===== src/rtl/regfile_mp.sv =====
// -----------------------------------------------------------------------------
// regfile_mp - parametrised multi-read-port register file for the CPU datapath.
//
// After reset an init sequencer fills every entry (value = index, or zero) and
// holds busy high until done. In direct mode (STAGED=0) writes become visible
// on the next cycle. A same-cycle write can also be forwarded to matching read
// ports (BYPASS). In staged mode (STAGED=1) writes land in a pending array. A
// commit strobe copies the pending array into the visible array.
//
// Ports:
//   clk      in   1        rising-edge clock
//   Rst_n    in   1        asynchronous active-low reset
//   raddr    in   NRD*AW   read addresses, port k = [k*AW +: AW]
//   rdata    out  NRD*DW   read data,      port k = [k*DW +: DW]
//   we       in   1        write enable
//   waddr    in   AW       write address
//   wdata    in   DW       write data
//   commit   in   1        staged mode: publish pending array to visible array
//   busy     out  1        init sequencer running; writes/commits ignored
//   wr_drop  out  1        one-cycle pulse after an ignored write or commit
// -----------------------------------------------------------------------------
module regfile_mp #(
    parameter int DW       = 32,
    parameter int AW       = 5,
    parameter int NRD      = 3,
    parameter int ZERO_R0  = 1,
    parameter int INIT_IDX = 1,
    parameter int STAGED   = 0,
    parameter int BYPASS   = 1
) (
    input  logic              clk,
    input  logic              Rst_n,
    input  logic [NRD*AW-1:0] raddr,
    output logic [NRD*DW-1:0] rdata,
    input  logic              we,
    input  logic [AW-1:0]     waddr,
    input  logic [DW-1:0]     wdata,
    input  logic              commit,
    output logic              busy,
    output logic              wr_drop
);

    localparam int DEPTH = 1 << AW;

    typedef enum logic [1:0] {
        IDLE  = 2'd0,
        INIT  = 2'd1,
        READY = 2'd2
    } state_t;

    state_t        state_q, state_d;
    logic [AW-1:0] idx_q, idx_d;
    logic          wr_drop_q, wr_drop_d;
    logic          init_we;
    logic [DW-1:0] init_val;
    logic          wr_ok;

    logic [DW-1:0] mem_v_q [DEPTH];

    // Control state only; the storage arrays are deliberately not reset.
    always_ff @(posedge clk or negedge Rst_n) begin
        if (!Rst_n) begin
            state_q   <= INIT;
            idx_q     <= '0;
            wr_drop_q <= 1'b0;
        end else begin
            state_q   <= state_d;
            idx_q     <= idx_d;
            wr_drop_q <= wr_drop_d;
        end
    end

    always_comb begin
        state_d = state_q;
        idx_d   = idx_q;
        init_we = 1'b0;
        case (state_q)
            IDLE: begin
                state_d = INIT;
                idx_d   = '0;
            end
            INIT: begin
                init_we = 1'b1;
                // The last entry is written on the same edge that leaves INIT.
                if (idx_q == AW'(DEPTH - 1)) begin
                    state_d = READY;
                end else begin
                    idx_d = idx_q + AW'(1);
                end
            end
            READY: begin
                state_d = READY;
            end
            default: begin
                state_d = INIT;
                idx_d   = '0;
            end
        endcase
    end

    assign busy      = (state_q != READY);
    assign wr_drop   = wr_drop_q;
    assign wr_drop_d = busy && (we || commit);

    assign init_val = (INIT_IDX != 0) ? DW'(idx_q) : '0;

    // Writes to entry 0 are silently discarded when it is hardwired to zero.
    assign wr_ok = (state_q == READY) && we && !((ZERO_R0 != 0) && (waddr == '0));

    // Combinational read with optional same-cycle forwarding of the write port.
    always_comb begin
        rdata = '0;
        for (int k = 0; k < NRD; k++) begin
            if (!busy && !((ZERO_R0 != 0) && (raddr[k*AW +: AW] == '0))) begin
                if ((BYPASS != 0) && (STAGED == 0) && wr_ok && (waddr == raddr[k*AW +: AW])) begin
                    rdata[k*DW +: DW] = wdata;
                end else begin
                    rdata[k*DW +: DW] = mem_v_q[raddr[k*AW +: AW]];
                end
            end
        end
    end

    generate
        if (STAGED == 0) begin : g_direct
            always_ff @(posedge clk) begin
                if (init_we) begin
                    mem_v_q[idx_q] <= init_val;
                end else if (wr_ok) begin
                    mem_v_q[waddr] <= wdata;
                end
            end
        end else begin : g_staged
            logic [DW-1:0] mem_p_q [DEPTH];
            logic          commit_ok;

            assign commit_ok = (state_q == READY) && commit;

            always_ff @(posedge clk) begin
                if (init_we) begin
                    mem_p_q[idx_q] <= init_val;
                end else if (wr_ok) begin
                    mem_p_q[waddr] <= wdata;
                end
            end

            // A write in the commit cycle is folded into the copy so it is
            // published on the same edge.
            always_ff @(posedge clk) begin
                if (init_we) begin
                    mem_v_q[idx_q] <= init_val;
                end else if (commit_ok) begin
                    for (int i = 0; i < DEPTH; i++) begin
                        mem_v_q[i] <= (wr_ok && (waddr == AW'(i))) ? wdata : mem_p_q[i];
                    end
                end
            end
        end
    endgenerate

endmodule

===== config.mk =====
export PLATFORM = ihp-sg13g2
export DESIGN_NAME = regfile_mp
export DESIGN_NICKNAME = d
export VERILOG_FILES = /design/src/rtl/regfile_mp.sv
export SDC_FILE = /design/constraint.sdc
export NUM_CORES = 2
export LEC_CHECK = 0
export BUFFER_PORTS_ARGS = -buffer_cell sg13g2_buf_1
export CAP_MARGIN = 20
export CORE_AREA = 18 18 679 682
export DETAILED_ROUTE_END_ITERATION = 16
export DIE_AREA = 0 0 697 700
export PLACE_DENSITY = 0.39
export SLEW_MARGIN = 20
export SYNTH_ARGS = -nofsm -noshare
export SYNTH_HDL_FRONTEND = slang
export SYNTH_SLANG_ARGS = --single-unit

===== constraint.sdc =====
create_clock -name clk -period 3.6 [get_ports clk]
set_input_delay 0.18 -clock clk [delete_from_list [all_inputs] [get_ports clk]]
set_output_delay 0.18 -clock clk [all_outputs]
set_load 0.05 [all_outputs]

Word-level counts from Yosys, hierarchy flattened
Memory sizes are Yosys's and may differ from the RTL's.
Cells that the tools add are included.

word-level totals
  register bits = 8
  RAM bits = 1024
  input bits = 56
  logic and storage cells = 55
  memories = 1

memories
  name     depth  width  read ports  clocked after memory_dff  wr ports  RTL line  RTL
  mem_v_q  32     32     3           0                         1         58        logic [DW-1:0] mem_v_q [DEPTH];

operators by class
  add/sub/neg operators = 1
  eq/ne operators = 9
  mux-type cells = 19
  bitwise gates (word level) = 1
  reductions and logical operators = 21

operators by type and width
  operator                                                          number
  32-bit 2-to-1 mux                                                 7
  32-bit OR reduction                                               1
  5-bit zero test                                                   4
  5-bit == test                                                     3
  5-bit 2-to-1 mux                                                  2
  5-bit case mux with 2 select lines                                1
  1-bit logical AND                                                 9
  1-bit 2-to-1 mux                                                  7
  2-bit != test (second input constant)                             3
  5-bit by 1-bit adder with 5-bit output (second input constant)    1
  5-bit == test (second input constant)                             1
  1-bit zero test                                                   5
  2-bit case mux with 2 select lines                                1
  2-bit by 1-bit == test with 1-bit output (second input constant)  1
  2-bit == test (second input constant)                             1
  2-bit 2-to-1 mux                                                  1
  2-bit AND reduction                                               1
  1-bit logical OR                                                  1
  1-bit NOT                                                         1

Logic depth before layout (Yosys ltp)
  word-level depth = 8
  gate-level depth with buffers = 12
  mapped depth without buffers = 6

Worst setup path after synthesis
Ideal clock, no wire load.

  kind = register to output
  start = register state_q[1]
  end = output port rdata[30]
  data arrival time = 1.513 ns
  slack = 1.907 ns
  cell stages (with the launch flop) = 10
  path buffers = 3
  cells stage by stage = dfrbpq_1 -> buf_16 -> and2_2 -> buf_8 -> inv_2 -> a21o_1 -> a21o_1 -> buf_2 -> or4_1 -> o21ai_1

on the way
  elaborated cells between the ends (all ways) = 9
  classes of those cells = eq/ne (2); mux (2); reduce/logical (5)

RTL lines
  what                    RTL line  RTL
  from (decl)             51        state_t state_q, state_d;
  from (signal assigned)  67        state_q <= state_d;
  2-bit != test           101       assign busy = (state_q != READY);
  named net busy          39        output logic busy,
  1-bit zero test         114       if (!busy && !((ZERO_R0 != 0) && (raddr[k*AW +: AW] == '0))) begin
  1-bit logical AND       114
  32-bit 2-to-1 mux       114
  to (decl)               34        output logic [NRD*DW-1:0] rdata,

The timed path passes the listed nets, and every way through them passes these cells.

Final worst setup path
  start = register state_q[1]
  end = output port rdata[67]

on the way
  longest elaborated chain between the ends = 6
  elaborated cells between the ends (all ways) = 9
  classes of those cells = eq/ne (2); mux (2); reduce/logical (5)

RTL lines
  what                            RTL line  RTL
  2-bit == test                   108       assign wr_ok = (state_q == READY) && we && !((ZERO_R0 != 0) && (waddr == '0));
  1-bit logical AND (2 in a row)  108
  1-bit logical AND               115       if ((BYPASS != 0) && (STAGED == 0) && wr_ok && (waddr == raddr[k*AW +: AW])) begin
  32-bit 2-to-1 mux               115
  32-bit 2-to-1 mux *             114

Mark *: on every way between the ends. The rest lies on a longest branch, timed or not.

==> flow_summary_export.csv <==
group,metric,value,unit
synth,synth_top_area_share,41.5,%
global_route,grt_use_total,11.2,%
drt,wl_metal2,217000,µm
cts,cts_tree,"built",
timing,fin_crit_sh,89.0,%
cts,worstSkewPairLatency,450,ps
timing,finalSetupViolations,0,
synth,synth_warnings,1,
setup_path,cp_slowest_cell,"and4_1",
finish,syn2layout_area_growth,13.1,%
global_route,antenna_found_initial,16,
run,cap_violations,0,
setup_path,max_stage_delay,430,ps
synth,synth_xor_area_share,0.179,%
drt,drc_errors,0,
floorplanning,tap_cells,0,
drt,wl_metal3,201000,µm
timing,setup_ws,396,ps
synth,avgSynthCellArea,24.7,µm²
cts,cts_buffers,178,
timing,period_needed,3200,ps
min_path,min_to,"mem_v_q[21][6]",
setup_path,endpoint_kind,"output pin",
synth,synth_comb_area_leader,"multiplexers",
pwr,ir_worst_vdd,3.58,mV
cts,clk_pin_slew,30,ps
synth,synth_compound_area_share,4.74,%
synth,synthTopCellsByArea,"dfrbpq_1 42%, mux4_1 20%, mux2_1 18%",
floorplanning,io-pin-count,154,
finish,drive_above_1_share,10.3,%
min_path,holdPathStages,3,
timing,rsz0062_at_grt,"no",
drt,first_pass_iters,5,
cts,postCtsSetupRepairBufs,0,
cts,clockBufferDepth,4,
place,place_inst,6317,
place,hpwl,335000,µm
setup_path,worstPathArrival,3020,ps
timing,worst_pin_slew,1170,ps
setup_path,r2r-end,"mem_v_q[4][24]",
timing,hold_viol,0,
timing,fin_tns_setup,0,ps
status,violations,"max-fanout violations",
pwr,powerDensity,231,nW/µm²
drt,postRouteAntennaNets,0,
min_path,min_from,"wdata[6]",
synth,ys_seq_elements,1032,
global_route,overflow,0,
drt,wl,435000,µm
synth,synth-simple-area-share,5.72,%
timing,fanout_violations,2,
setup_path,rrSetupSlack,790,ps
global_route,first_global_vias,50300,
status,outcome,"finished with violations",
place,portBuffers,153,
finish,fin_cells,6507,
pwr,power.leakage,19500,nW
setup_path,ff2ff_path_depth,7,
floorplanning,start_util,27.9,%
min_path,min_path_type,"in2reg",
finish,final_util,31.5,%
synth,synth-seq-area-share,41.5,%
timing,skew,16.6,ps
setup_path,r2r-start,"state_q[1]",
floorplanning,die-area,488000,µm²
finish,num-nets-final,6560,
finish,fillCellCount,27900,
setup_path,path_cells,"nand3_1 > a21oi_2 > buf_1 > buf_2 > and4_1 > buf_2 > buf_1 > nand2_1 > o21ai_1 > buf_8",
drt,drt_iter0_drc,3473,
pwr,fin_total_pwr,0.0318,W
floorplanning,rows,175,
timing,fmax,312,MHz
drt,vias_per_cell,7.49,
floorplanning,die_h,700,µm
drt,wl_per_cell,66.9,µm
cts,cts_max_level,5,
place,gp_congestion,0.497,
setup_path,crit_path_start_kind,"flip-flop",
synth,synthMuxAreaShare,39.9,%
finish,seqCellArea,50600,µm²
floorplanning,core_area,437000,µm²
synth,syn_area,122000,µm²
drt,vias,48800,
synth,synthDistinctLibCells,38,
cts,clock-sinks,1032,
cts,clk_root_buffer_cell,"buf_16",
synth,synthCells,4919,
setup_path,cp.required,3420,ps
global_route,grt_pass1_wl,567000,µm
global_route,grt_max_degree,17,
timing,slew_viol_final,0,
timing,slew_headroom,53.4,%
finish,multi_input_area,61500,µm²
place,pre_cts_ws,534,ps
drt,wl_metal4,17400,µm
synth,yosysTopAreaCell,"dfrbpq_1",
setup_path,cp_max_fo,8,
setup_path,crit_type,"reg2out",
floorplanning,die_x,697,µm
cell type report:
type | instances | share of cell area, %
Clock buffer | 179 | 5.90
Sequential cell | 1032 | 36.7
Multi-Input combinational cell | 3226 | 44.7
Tie cell | 1024 | 5.40
Timing Repair Buffer | 1030 | 7.23
Inverter | 12 | 0.0488
Antenna cell | 4 | 0.0158
synth_stat cells (all sizes together):
cell type,count
buf,648
inv,12
a22oi,122
nor3,22
mux2,1313
a21o,69
mux4,644
nand3b,6
o21ai,156
or2,71
and3,12
or3,7
nor4,24
nand4,67
a221oi,116
and2,113
and4,6
or4,29
nor2b,44
tiehi,1
nor2,57
dfrbpq,1032
a21oi,50
nand2b,44
nand3,69
xor2,15
nand2,170
report_power, final:
group          internal (W)  switching (W)
combinational       0.00193        0.00197
sequential           0.0162       0.000435
clock               0.00725        0.00403
flip-flops by register name, indices dropped and copies added (netlist names):
signal,count
idx_q,5
wr_drop,1
mem_v_q,1024
state_q,2
critical path: cells and delay by family (launching register included):
family / cells / cell delay, ps
buf+inv: 5 / 1230
compound gates: 2 / 300
simple gates: 3 / 790
flops: 1 / 250
how the worst max path moves through the flow:
stage / startpoint / to / slack, ps / depth (start not counted)
floorplan: state_q[1] / rdata[30] / 1910 / 9
global placement: waddr[2] / mem_v_q[4][29] / 530 / 8
detailed placement: waddr[2] / mem_v_q[4][29] / 530 / 8
CTS: state_q[1] / rdata[67] / 110 / 10
global route: state_q[1] / rdata[67] / 9 / 10
finish: state_q[1] / rdata[67] / 400 / 10
logic make-up (layout without fill, tap and decap cells):
group / after synthesis / count (layout)
xor gates and xnor gates: 15 / 15
muxes: 1957 / 1957
and+or+nand+nor: 741 / 741
DFF: 1032 / 1032
buffers and inverters: 660 / 1221
AOI/OAI and AO/OA: 513 / 513
other: 1 / 1028
metal layers:
metal / GRT usage [%] / part of all wire, % / vias up
Metal2: 25.9 / 50 / 24600
Metal3: 18.8 / 46 / 1480
Metal1: - / - / 22600
Metal5: 0.00482 / 0.15 / -
Metal4: 0.599 / 4.0 / 58
cells in the final DEF (no fill, tap or decap), types with 57 or more instances in the layout:
cell type / instances
o21ai_1: 156
nand3_1: 69
a21o_1: 68
a22oi_1: 122
and2_1: 112
or2_1: 71
mux2_2: 120
a221oi_1: 116
buf_2: 197
nand4_1: 67
nand2_1: 170
tiehi: 1024
mux4_1: 644
nor2_1: 57
buf_1: 676
buf_8: 107
dfrbpq_1: 1032
buf_16: 179
mux2_1: 1193
repair_timing:
action	4_1_cts	5_1_grt
gates resized for setup	0	2
endpoints found under the hold margin	13	1
endpoints found under the setup margin	0	7
hold buffers	6	1
metrics by stage:
stage	hold slack [ps]	area [µm²]
2_1_floorplan	276	129000
3_3_place_gp	296	129000
3_5_place_dp	295	129000
4_1_cts	1.10	138000
5_1_grt	27.9	138000
6_report	203	138000
No activity file was read; power rests on OpenSTA's default activity.
